File: config.mk
export PLATFORM = ihp-sg13g2
export DESIGN_NAME = inst_fetch_prefetch
export DESIGN_NICKNAME = d
export VERILOG_FILES = /design/src/rtl/inst_fetch_prefetch.sv
export SDC_FILE = /design/constraint.sdc
export NUM_CORES = 1
export LEC_CHECK = 0
export ABC_AREA = 1
export ABC_CLOCK_PERIOD_IN_PS = 3600
export BUFFER_PORTS_ARGS = -buffer_cell sg13g2_buf_2
export CAP_MARGIN = 20
export CORE_UTILIZATION = 58
export DETAILED_ROUTE_END_ITERATION = 10
export PLACE_DENSITY = 0.82
export REMOVE_ABC_BUFFERS = 1
export SKIP_CTS_REPAIR_TIMING = 1
export SYNTH_ARGS = -nofsm -noshare
export SYNTH_HDL_FRONTEND = slang
export SYNTH_SLANG_ARGS = --single-unit
File: constraint.sdc
create_clock -name clk -period 3.6 [get_ports clk]
set_clock_uncertainty 0.15 [all_clocks]
set_input_delay 0.72 -clock clk [delete_from_list [all_inputs] [get_ports clk]]
set_output_delay 0.72 -clock clk [all_outputs]
set_load 0.03 [all_outputs]
File: src/rtl/inst_fetch_prefetch.sv
// -----------------------------------------------------------------------------
// inst_fetch_prefetch
//
// Instruction-fetch front end. Owns the fetch PC, presents the word address to
// the instruction SRAM controller and captures the returned word in the same
// cycle into a small prefetch FIFO of {pc, inst[, exc]} entries. Decode pops
// the FIFO head. A redirect flushes the FIFO and restarts fetch at a new PC.
//
// Parameters:
//   DEPTH     FIFO entries (power of two, 2..16)
//   RESET_PC  fetch PC after reset
//
// Ports:
//   clk           system clock, rising edge
//   rst           synchronous active-high reset
//   ramAddr_o     word address to SRAM controller (fetch PC [21:2])
//   instData_i    instruction word for ramAddr_o, valid in the same cycle
//   ramBusy_i     SRAM borrowed by the memory stage; instData_i is invalid
//   redirect_i    flush the FIFO and restart fetch
//   redirectPc_i  new fetch PC, sampled while redirect_i = 1
//   instValid_o   FIFO head valid
//   inst_o        FIFO head instruction
//   pc_o          FIFO head PC
//   excAddr_o     FIFO head carries a fetch address-error flag
//                 (only when IF_ADDR_ERR_EN is defined)
//   instReady_i   decode accepts the head this cycle
//
// Optional feature macro: IF_ADDR_ERR_EN
//   Defined:   a misaligned redirect target produces one error entry
//              (inst = 0, exc = 1) and halts fetch until the next redirect.
//   Undefined: redirect targets are silently word-aligned.
//
// Handshake: the head entry transfers on every rising edge where
// instValid_o = 1 and instReady_i = 1. instValid_o never depends on
// instReady_i, and a transfer coinciding with redirect_i is discarded
// (decode flushes in that same cycle).
// -----------------------------------------------------------------------------
module inst_fetch_prefetch #(
    parameter int          DEPTH    = 4,
    parameter logic [31:0] RESET_PC = 32'h8000_0000
) (
    input  logic        clk,
    input  logic        rst,
    output logic [19:0] ramAddr_o,
    input  logic [31:0] instData_i,
    input  logic        ramBusy_i,
    input  logic        redirect_i,
    input  logic [31:0] redirectPc_i,
    output logic        instValid_o,
    output logic [31:0] inst_o,
    output logic [31:0] pc_o,
`ifdef IF_ADDR_ERR_EN
    output logic        excAddr_o,
`endif
    input  logic        instReady_i
);

    localparam int PW = $clog2(DEPTH);
    localparam int CW = PW + 1;

    logic [31:0]    fetch_pc_q, fetch_pc_d;
    logic [PW-1:0]  rd_ptr_q, rd_ptr_d;
    logic [PW-1:0]  wr_ptr_q, wr_ptr_d;
    logic [CW-1:0]  count_q, count_d;
    logic [31:0]    pc_mem_q   [DEPTH];
    logic [31:0]    inst_mem_q [DEPTH];

    logic           halted;
    logic           err_pend;
    logic           full;
    logic           push;
    logic           pop;
    logic [31:0]    wr_inst;

`ifdef IF_ADDR_ERR_EN
    logic             halted_q, halted_d;
    logic             err_pend_q, err_pend_d;
    logic [DEPTH-1:0] exc_mem_q;

    assign halted   = halted_q;
    assign err_pend = err_pend_q;
`else
    assign halted   = 1'b0;
    assign err_pend = 1'b0;
`endif

    assign full        = (count_q == CW'(DEPTH));
    assign instValid_o = (count_q != '0);
    assign pop         = instValid_o & instReady_i;
    // A full FIFO still accepts a push when the head leaves in the same cycle,
    // which keeps throughput at one word per cycle.
    assign push        = !redirect_i && !ramBusy_i && !halted && (!full || pop);

    // The error entry carries no instruction; the SRAM word is ignored.
    assign wr_inst     = err_pend ? 32'h0 : instData_i;

    assign ramAddr_o   = fetch_pc_q[21:2];
    assign inst_o      = inst_mem_q[rd_ptr_q];
    assign pc_o        = pc_mem_q[rd_ptr_q];
`ifdef IF_ADDR_ERR_EN
    assign excAddr_o   = exc_mem_q[rd_ptr_q];
`endif

    always_comb begin
        fetch_pc_d = fetch_pc_q;
        rd_ptr_d   = rd_ptr_q;
        wr_ptr_d   = wr_ptr_q;
        count_d    = count_q;
        if (redirect_i) begin
            rd_ptr_d   = '0;
            wr_ptr_d   = '0;
            count_d    = '0;
            fetch_pc_d = redirectPc_i & 32'hFFFF_FFFC;
`ifdef IF_ADDR_ERR_EN
            // Keep the misaligned PC so the error entry reports it verbatim.
            if (redirectPc_i[1:0] != 2'b00) begin
                fetch_pc_d = redirectPc_i;
            end
`endif
        end else begin
            if (push) begin
                wr_ptr_d = wr_ptr_q + PW'(1);
            end
            // The error push halts fetch, so the PC stays on the bad address.
            if (push && !err_pend) begin
                fetch_pc_d = fetch_pc_q + 32'd4;
            end
            if (pop) begin
                rd_ptr_d = rd_ptr_q + PW'(1);
            end
            case ({push, pop})
                2'b10:   count_d = count_q + CW'(1);
                2'b01:   count_d = count_q - CW'(1);
                default: count_d = count_q;
            endcase
        end
    end

`ifdef IF_ADDR_ERR_EN
    always_comb begin
        halted_d   = halted_q;
        err_pend_d = err_pend_q;
        if (redirect_i) begin
            halted_d   = 1'b0;
            err_pend_d = (redirectPc_i[1:0] != 2'b00);
        end else if (push && err_pend_q) begin
            halted_d   = 1'b1;
            err_pend_d = 1'b0;
        end
    end
`endif

    always_ff @(posedge clk) begin
        if (rst) begin
            fetch_pc_q <= RESET_PC;
            rd_ptr_q   <= '0;
            wr_ptr_q   <= '0;
            count_q    <= '0;
            for (int i = 0; i < DEPTH; i++) begin
                pc_mem_q[i]   <= '0;
                inst_mem_q[i] <= '0;
            end
        end else begin
            fetch_pc_q <= fetch_pc_d;
            rd_ptr_q   <= rd_ptr_d;
            wr_ptr_q   <= wr_ptr_d;
            count_q    <= count_d;
            if (push) begin
                pc_mem_q[wr_ptr_q]   <= fetch_pc_q;
                inst_mem_q[wr_ptr_q] <= wr_inst;
            end
        end
    end

`ifdef IF_ADDR_ERR_EN
    always_ff @(posedge clk) begin
        if (rst) begin
            halted_q   <= 1'b0;
            err_pend_q <= 1'b0;
            exc_mem_q  <= '0;
        end else begin
            halted_q   <= halted_d;
            err_pend_q <= err_pend_d;
            if (push) begin
                exc_mem_q[wr_ptr_q] <= err_pend_q;
            end
        end
    end
`endif

endmodule

==> results of run 1 <==
-- report_power, final --
part,switching (mW),internal [mW]
clock network,0.929,1.79
registers,0.0275,4.39
logic,0.235,0.0949
-- logic make-up (layout without fill, tap and decap cells) --
| logic type | Yosys count | in the layout | share of synthesized area |
|---|---|---|---|
| muxes | 30 | 30 | 0.0221 |
| AOI/OAI and AO/OA | 483 | 483 | 0.185 |
| xor gates and xnor gates | 2 | 2 | 0.00118 |
| buffers and inverters | 278 | 503 | 0.0711 |
| other | 2 | 289 | 0.000589 |
| DFF | 287 | 287 | 0.571 |
| and+or+nand+nor | 484 | 484 | 0.149 |
-- layout make-up --
type	instances	area, um^2
clock inverters	1	5.44
repair buffers	305	2490
fillers	1934	11600
clock buffers	49	2030
flip-flops and latches	287	14100
inverters	148	806
multi-input cells	999	8800
tie cells	289	2100
-- critical path, stage by stage (launching register included) --
cell      delay [ps]
dfrbpq_1         230
nand3_1          240
nor3_2           190
nand4_1          290
nor3_2           190
nand4_1          250
nor3_2           180
nand4_1          270
nor3_2           190
nand4_1          270
nor3_2           170
nand4_1          170
a21oi_1          100
nand2_1           80
nand2_2           40
-- state kept, by name, indices dropped and copies added (netlist names), named ones only --
signal	cells
inst_mem_q	128
pc_mem_q	120
count_q	3
wr_ptr_q	2
rd_ptr_q	2
fetch_pc_q	30
-- metal layers --
metal   track usage  share of wire  vias up  wire length, um
Metal2        0.295           0.53     5347            27400
Metal1            -              -     6159                -
Metal3        0.185           0.44      313            22900
Metal5            0        0.00035        -               18
Metal4    0.0000752          0.031        3             1610
-- cells in the final DEF, fill, tap and decap left out, drive strengths merged --
master	Yosys	routed
nor3	8	8
nand3	33	33
nor2b	2	2
a221oi	4	4
xnor2	2	2
and3	1	1
buf	130	354
tiehi	1	287
a22oi	89	89
o21ai	238	238
dfrbpq	287	287
nand3b	1	1
nand2b	2	2
nand2	385	385
nor2	47	47
nand4	5	5
a21oi	152	152
mux2	30	30
tielo	1	2
inv	148	149
-- worst max-delay path by stage --
stage                   from        endpoint  depth (start not counted)
6_report       fetch_pc_q[4]  fetch_pc_q[31]                         14
5_1_grt        fetch_pc_q[4]  fetch_pc_q[31]                         14
2_1_floorplan      flip-flop       inst_o[0]                          3
4_1_cts        fetch_pc_q[4]  fetch_pc_q[31]                         15
3_3_place_gp   fetch_pc_q[4]  fetch_pc_q[31]                         15
3_5_place_dp   fetch_pc_q[4]  fetch_pc_q[31]                         15
-- through the flow --
step                      hold slack, ps  cells   util  area (um^2)
after global routing                 150   2078  0.722        30300
after floorplan                      118   1723      -        25800
after CTS                            139   2078  0.722        30300
after global placement               127   2028  0.674        28300
after detailed placement             131   2028  0.674        28300
final                                137   2078  0.722        30300
==> reports/qor.txt, run 1 <==
Pre-Repair DR Iteration Count - 5
Hold Path Class - flip-flop to flip-flop
Vias per inst - 5.69
Yosys reg bits - 287
Die width - 241 um
# clock sinks - 287
Residual DRC count - 0
Ports - 154
Layout area overhead - 23.0%
Clock Tree Buf Depth - 3
DP Wirelength - 40200 um
Number of cells on the worst reg-to-reg path - 14
WP data required - 3630 ps
Worst setup path class - flip-flop to flip-flop
WHS Endpoint - pc_mem_q[0][11]
Reg-to-reg critical path endpoint - fetch_pc_q[31]
Share of layout cells above drive strength 1 - 0.0996
Antenna cells - 0
Max_slew headroom - 0.768
Area share of the largest cell type after synthesis - 0.571
Final setup margin - 468 ps
Starting density of the core - 0.587
WHS Path Cells - 2
Crit start category - flip-flop
Worst vdd ir - 6450 uV
Chip Height - 241 um
Worst flop-to-flop path startpoint - fetch_pc_q[4]
Final slew viol count - 0
First-pass GRT wire length - 81500 um
Routed WL - 52000 um
Syn Inst Count - 1566
Status - complete, no violations
DR vias - 11800
Worst-path clk slew - 30 ps
Latest clock arrival within the worst-skew pair - 300 ps
Synth area leaders - dfrbpq_1 57%, nand2_1 11%, o21ai_1 8.8%
Rows - 54
Total GRT Usage - 0.117
Post-synthesis cell area - 24600 um^2
Routability cong. - 0.543
Drt initial violations - 771
Setup violators final - 0
CTS Buf Count - 45
Crit Path Max Fanout - 5
Hold path startpoint - pc_mem_q[0][11]
Largest net degree at the start of global routing - 9
Mean Syn Cell Area - 15.7 um^2
Worst Tran Pin Value - 581 ps
Post-synthesis sequential area ratio - 0.571
Final period util - 0.870
Setup TNS - 0 ps
Core ar. - 41900 um^2
Max-cap viol count - 0
Final period demand of the worst path - 3130 ps
Routed WL per cell - 25.0 um
ANT nets after route - 0
RSZ-0062 raised after global routing - false
Leakage - 899 nW
Crit end category - flip-flop
Nets - 2144
Reg-to-reg setup timing slack - 470 ps
Tap Count - 0
Grt ovf - 0
Ys Warns - 1
Yosys cell types - 23
Vias in the first global route - 12000
PD cells - 247 nW/um^2
Worst Path Arrival - 3160 ps
Fmax - 0.319 GHz
Count leader, synth - nand2_1
Die Area - 58100 um^2
Port Buffers - 149
Final total power - 7.47 mW
Most used flip-flop cell after synthesis - dfrbpq_1
Clk root buf - buf_8
CTS tree - built
Initial antenna violation count - 0
H-tree level count - 3
Worst slack at placement - 564 ps
Max-fanout violation count - 0
Yosys top cell by area - dfrbpq_1
Final count of hold timing violations - 0
Commonest cells post-synth - 384 x nand2_1, 287 x dfrbpq_1, 238 x o21ai_1
Note: power is estimated with default switching activity, not from simulation.
==> run 2, diff against run 1 <==
Settings changed: CORE_UTILIZATION 58 to 45, PLACE_DENSITY 0.82 to 0.66.
==> run 2 against run 1 <==
Combinational power barely moved. Register-to-register slack better by 190 ps. Largest power group unchanged. Sequential cell count did not move. Total power grew 0.21%. Clock power hardly changed. Highest routed layer is now Metal4.
==> reports/qor.txt, run 2 (synthesis results as in run 1) <==
Max-fanout violation count - 0 (unchanged)
Initial antenna violation count - 0 (unchanged)
Die Area - 72300 um^2 (was 58100 um^2)
Hold Path Class - flip-flop to flip-flop (unchanged)
Vias per inst - 5.54 (was 5.69)
ANT nets after route - 0 (unchanged)
Total stage count of the critical path - 15 (was 14)
Crit end category - flip-flop (unchanged)
Total GRT Usage - 0.0935 (was 0.117)
Grt ovf - 0 (unchanged)
Port Buffers - 149 (unchanged)
Most common cell after layout, fill and taps aside - nand2_1 (unchanged)
Residual DRC count - 0 (unchanged)
Regs by FF count - inst_mem_q (128), pc_mem_q (120), fetch_pc_q (30) (unchanged)
WP data required - 3630 ps (about the same)
Final slew viol count - 0 (unchanged)
Ports - 154 (unchanged)
Worst Path Arrival - 2970 ps (was 3160 ps)
CTS Buf Count - 45 (unchanged)
Multi-input combinational cell area - 8800 um^2 (unchanged)
Setup violators final - 0 (unchanged)
Number of cells on the worst reg-to-reg path - 15 (was 14)
Chip Height - 269 um (was 241 um)
Clock Tree Buf Depth - 3 (unchanged)
Final total power - 7.48 mW (was 7.47 mW)
CP top delay family - simple AND/OR/NAND/NOR gates (unchanged)
Max_slew headroom - 0.773 (was 0.768)
Share of layout cells above drive strength 1 - 0.100 (was 0.0996)
H-tree level count - 3 (unchanged)
Reg area - 14100 um^2 (unchanged)
Vias in the first global route - 12200 (was 12000)
Largest net degree at the start of global routing - 9 (unchanged)
Post-route insts no fill - 2082 (was 2078)
Routed WL - 52200 um (was 52000 um)
DR vias - 11500 (was 11800)
CTS tree - built (unchanged)
Nets - 2148 (was 2144)
Worst setup path class - flip-flop to flip-flop (unchanged)
Tap Count - 0 (unchanged)
First-pass GRT wire length - 81200 um (was 81500 um)
Final period util - 0.817 (was 0.870)
Die width - 269 um (was 241 um)
Worst path slowest cell - nor3_2 (was nand4_1)
RSZ-0062 raised after global routing - false (unchanged)
Latest clock arrival within the worst-skew pair - 310 ps (was 300 ps)
Final count of hold timing violations - 0 (unchanged)
Worst vdd ir - 5450 uV (was 6450 uV)
PD cells - 247 nW/um^2 (about the same)
Crit path top cell by count - nor3_2
Fillers - 3005 (was 1934)
# clock sinks - 287 (unchanged)
Status - complete, no violations (unchanged)
Antenna cells - 0 (unchanged)
Rows - 61 (was 54)
Fmax - 0.340 GHz (was 0.319 GHz)
Pre-Repair DR Iteration Count - 4 (was 5)
Max-cap viol count - 0 (unchanged)
Worst-path clk slew - 30 ps (about the same)
Final period demand of the worst path - 2940 ps (was 3130 ps)
Routability cong. - 0.520 (was 0.543)
Worst Tran Pin Value - 570 ps (was 581 ps)
Largest register FFs - 128 (unchanged)
Bufs and invs on worst path - 1 (was 0)
WHS Path Cells - 2 (unchanged)
Core ar. - 53800 um^2 (was 41900 um^2)
Most frequent cells in the layout - 384 x nand2_1, 287 x dfrbpq_1, 287 x tiehi, 238 x o21ai_1, 155 x buf_1 (was 384 x nand2_1, 287 x dfrbpq_1, 287 x tiehi, 238 x o21ai_1, 153 x buf_1)
Starting density of the core - 0.458 (was 0.587)
Crit Path Max Fanout - 5 (unchanged)
Crit start category - flip-flop (unchanged)
Drt initial violations - 511 (was 771)
Routed WL per cell - 25.1 um (was 25.0 um)
Critical-path cell list - nand3_1 -> nor3_2 -> nand4_1 -> nor3_2 -> nand4_1 -> nor3_2 -> nand4_1 -> nor3_2 -> nand4_1 -> nor3_2 -> nand3_1 -> inv_1 -> nand3_1 -> nand2_1 -> nand2_2 (was nand3_1 -> nor3_2 -> nand4_1 -> nor3_2 -> nand4_1 -> nor3_2 -> nand4_1 -> nor3_2 -> nand4_1 -> nor3_2 -> nand4_1 -> a21oi_1 -> nand2_1 -> nand2_2)
Slowest stage delay, CP - 260 ps (was 290 ps)
Clk root buf - buf_8 (unchanged)
Leakage - 1610 nW (was 899 nW)
DP Wirelength - 40400 um (was 40200 um)
Placed insts - 2032 (was 2028)
Layout area overhead - 23.1% (was 23.0%)
Top reg by flops - inst_mem_q (unchanged)
[run 2: cell types whose count changed in the layout (fill, tap and decap cells not counted)]
cell   delta
buf_2     +1
buf_4     +1
buf_1     +2
[run 2: power breakdown]
| part | switching [mW] | internal (mW) | total [mW] |
|---|---|---|---|
| sequential | 0.0264 | 4.39 | 4.42 |
| combinational | 0.233 | 0.0953 | 0.328 |
| clock | 0.948 | 1.79 | 2.74 |
[run 2: area by class of cell]
type | instances | area share
Clock buffer | 49 | 0.0668
Clock inverter | 1 | 0.000180
Sequential cell | 287 | 0.464
Timing Repair Buffer | 309 | 0.0833
Inverter | 148 | 0.0266
Tie cell | 289 | 0.0692
Multi-Input combinational cell | 999 | 0.290
[run 2: stage by stage]
stage | hold slack (ps) | cell area (um^2) | setup slack [ps] | utilization | setup TNS [ps]
detailed placement | 131 | 28300 | 645 | 0.526 | 0
CTS | 139 | 30300 | 626 | 0.564 | 0
finish | 138 | 30300 | 660 | 0.564 | 0
global placement | 127 | 28300 | 644 | 0.526 | 0
global route | 151 | 30300 | 234 | 0.564 | 0
floorplan | 118 | 25800 | -482 | - | -29890
[run 2: worst paths after layout]
path	end	startpoint	slack, ps
max	fetch_pc_q[31]	fetch_pc_q[4]	660
min	inst_mem_q[2][26]	inst_mem_q[2][26]	140
max reg2reg	fetch_pc_q[31]	fetch_pc_q[4]	660
min reg2reg	inst_mem_q[2][26]	inst_mem_q[2][26]	140
[run 2: metal layers]
| layer | global-route usage | routed length, um |
|---|---|---|
| Metal2 | 0.220 | 26800 |
| Metal3 | 0.160 | 24700 |
| Metal4 | 0 | 574 |
| Metal5 | 0 | 0 |
[run 2: worst reg2reg max path, stage delays in order (launching register included)]
cell,delay (ps)
dfrbpq_1,230
nand3_1,250
nor3_2,160
nand4_1,230
nor3_2,160
nand4_1,230
nor3_2,260
nand4_1,200
nor3_2,160
nand4_1,250
nor3_2,180
nand3_1,160
inv_1,50
nand3_1,70
nand2_1,60
nand2_2,40
==> run 3, diff against run 2 <==
Settings changed: ABC_CLOCK_PERIOD_IN_PS 3600 to 2860.
Clock period 3.6 ns to 2.86 ns, I/O delays scaled along.
==> run 3 against run 2 <==
Critical path type unchanged. Final area rose by 0.42%. Sequential power rose by 26%. Via count rose by 0.67%. Critical path depth rose by 1. Sequential share of layout area fell by 0.20 points. Register-to-register slack got worse by 520 ps. First-iteration DRC count fell by 2.0%.
==> reports/qor.txt, run 3 (synthesis results as in run 1) <==
Routed length on Metal2 - 27900 um (was 26800 um)
Most common cell after layout, fill and taps aside - nand2_1 (unchanged)
Routed WL - 52900 um (was 52200 um)
Final period demand of the worst path - 2720 ps (was 2940 ps)
Ports - 154 (unchanged)
Nets - 2157 (was 2148)
Largest register FFs - 128 (unchanged)
Layout area overhead - 23.7% (was 23.1%)
Clock Tree Buf Depth - 3 (unchanged)
Chip Height - 269 um (unchanged)
Fin area - 30500 um^2 (was 30300 um^2)
Status - complete, no violations (unchanged)
First-pass GRT wire length - 83300 um (was 81200 um)
PD cells - 309 nW/um^2 (was 247 nW/um^2)
CTS tree - built (unchanged)
Routed WL per cell - 25.3 um (was 25.1 um)
Core ar. - 53800 um^2 (unchanged)
Final Core Density - 0.566 (was 0.564)
Vias in the first global route - 12400 (was 12200)
Crit start category - flip-flop (unchanged)
Crit path top cell by count - nor3_2 (unchanged)
Max_slew headroom - 0.784 (was 0.773)
Worst path slowest cell - dfrbpq_1 (was nor3_2)
Leakage - 1600 nW (was 1610 nW)
Drt initial violations - 501 (was 511)
Tap Count - 0 (unchanged)
Worst slack at placement - 132 ps (was 645 ps)
Critical-path cell list - nand3_1 -> nor3_2 -> nand4_1 -> nor3_2 -> nand4_1 -> nor3_2 -> buf_8 -> nand4_1 -> nor3_2 -> nand4_1 -> nor3_2 -> nand3_1 -> inv_1 -> nand3_1 -> nand2_1 -> nand2_2 (was nand3_1 -> nor3_2 -> nand4_1 -> nor3_2 -> nand4_1 -> nor3_2 -> nand4_1 -> nor3_2 -> nand4_1 -> nor3_2 -> nand3_1 -> inv_1 -> nand3_1 -> nand2_1 -> nand2_2)
Worst setup path class - flip-flop to flip-flop (unchanged)
WP data required - 2900 ps (was 3630 ps)
Largest net degree at the start of global routing - 9 (unchanged)
Clk root buf - buf_8 (unchanged)
Final setup margin - 145 ps (was 660 ps)
CP top delay family - simple AND/OR/NAND/NOR gates (unchanged)
Latest clock arrival within the worst-skew pair - 300 ps (was 310 ps)
Worst Path Arrival - 2750 ps (was 2970 ps)
Rows - 61 (unchanged)
Setup TNS - 0 ps (unchanged)
Final slew viol count - 0 (unchanged)
DR vias - 11600 (was 11500)
Die Area - 72300 um^2 (unchanged)
Routability cong. - 0.519 (was 0.520)
Total GRT Usage - 0.0954 (was 0.0935)
Max-fanout violation count - 0 (unchanged)
Bufs and invs on worst path - 2 (was 1)
Top reg by flops - inst_mem_q (unchanged)
CTS Buf Count - 45 (unchanged)
Antenna cells - 0 (unchanged)
Routed length on Metal4 - 875 um (was 574 um)
Final period util - 0.949 (was 0.817)
Vias per inst - 5.55 (was 5.54)
Final count of hold timing violations - 0 (unchanged)
Grt ovf - 0 (unchanged)
Initial antenna violation count - 0 (unchanged)
DP Area - 28400 um^2 (was 28300 um^2)
Share of layout cells above drive strength 1 - 0.105 (was 0.100)
H-tree level count - 3 (unchanged)
Residual DRC count - 0 (unchanged)
Port Buffers - 149 (unchanged)
Most frequent cells in the layout - 384 x nand2_1, 287 x dfrbpq_1, 287 x tiehi, 238 x o21ai_1, 161 x buf_2 (was 384 x nand2_1, 287 x dfrbpq_1, 287 x tiehi, 238 x o21ai_1, 155 x buf_1)
# clock sinks - 287 (unchanged)
Max-cap viol count - 0 (unchanged)
Metal3 WL post-DR - 24100 um (was 24700 um)
Fmax - 0.368 GHz (was 0.340 GHz)
Worst vdd ir - 7300 uV (was 5450 uV)
Starting density of the core - 0.458 (unchanged)
Worst-path clk slew - 30 ps (about the same)
Crit end category - flip-flop (unchanged)
Die width - 269 um (unchanged)
ANT nets after route - 0 (unchanged)
Slowest stage delay, CP - 240 ps (was 260 ps)
Setup violators final - 0 (unchanged)
Hold Path Class - flip-flop to flip-flop (unchanged)
DP Wirelength - 41200 um (was 40400 um)
Pre-Repair DR Iteration Count - 5 (was 4)
Worst Tran Pin Value - 543 ps (was 570 ps)
Regs by FF count - inst_mem_q (128), pc_mem_q (120), fetch_pc_q (30) (unchanged)
Crit Path Max Fanout - 5 (unchanged)
run 3: changes by cell type in the layout (fill, tap and decap cells not counted), sizes merged:
cell and delta:
buf +9
run 3: path summary, 6_finish.rpt:
| path | start | endpoint | slack, ps | cells past startpoint |
|---|---|---|---|---|
| setup / recovery | fetch_pc_q[4] | fetch_pc_q[31] | 140 | 16 |
| hold / removal | inst_mem_q[2][4] | inst_mem_q[2][4] | 140 | 2 |
| setup reg to reg | fetch_pc_q[4] | fetch_pc_q[31] | 140 | 16 |
| hold reg to reg | inst_mem_q[2][4] | inst_mem_q[2][4] | 140 | 2 |
run 3: area by class of cell:
class                      count  area, um^2
clock buffer                  49        2030
clock inverter                 1        5.44
fill                        2997       23300
inverter                     148         806
multi-input combinational    999        8800
sequential                   287       14100
tie                          289        2100
timing repair buffer         318        2660
run 3: stage by stage:
step	total power, mW	instances	hold slack, ps
after CTS	9.45	2088	139
after global placement	6.01	2038	127
after floorplan	5.82	1723	118
after detailed placement	6.01	2038	131
final	9.41	2091	137
after global routing	9.66	2091	150
run 3: power breakdown:
part | internal (mW) | total, mW | switching, mW
Clock | 2.26 | 3.44 | 1.18
Sequential | 5.52 | 5.56 | 0.0334
Combinational | 0.122 | 0.418 | 0.295
Total | 7.90 | 9.41 | 1.51
run 3: routing by layer:
metal | global-route usage | vias up | part of all wire
Metal1 | - | 6186 | -
Metal3 | 0.158 | 164 | 0.46
Metal4 | 0.000356 | 0 | 0.017
Metal2 | 0.230 | 5253 | 0.53
Metal5 | 0 | - | 0
run 3: worst min-delay path: stages, from the launching register on:
cell and delay (ps):
dfrbpq_1 170, nand2_1 40, o21ai_1 40
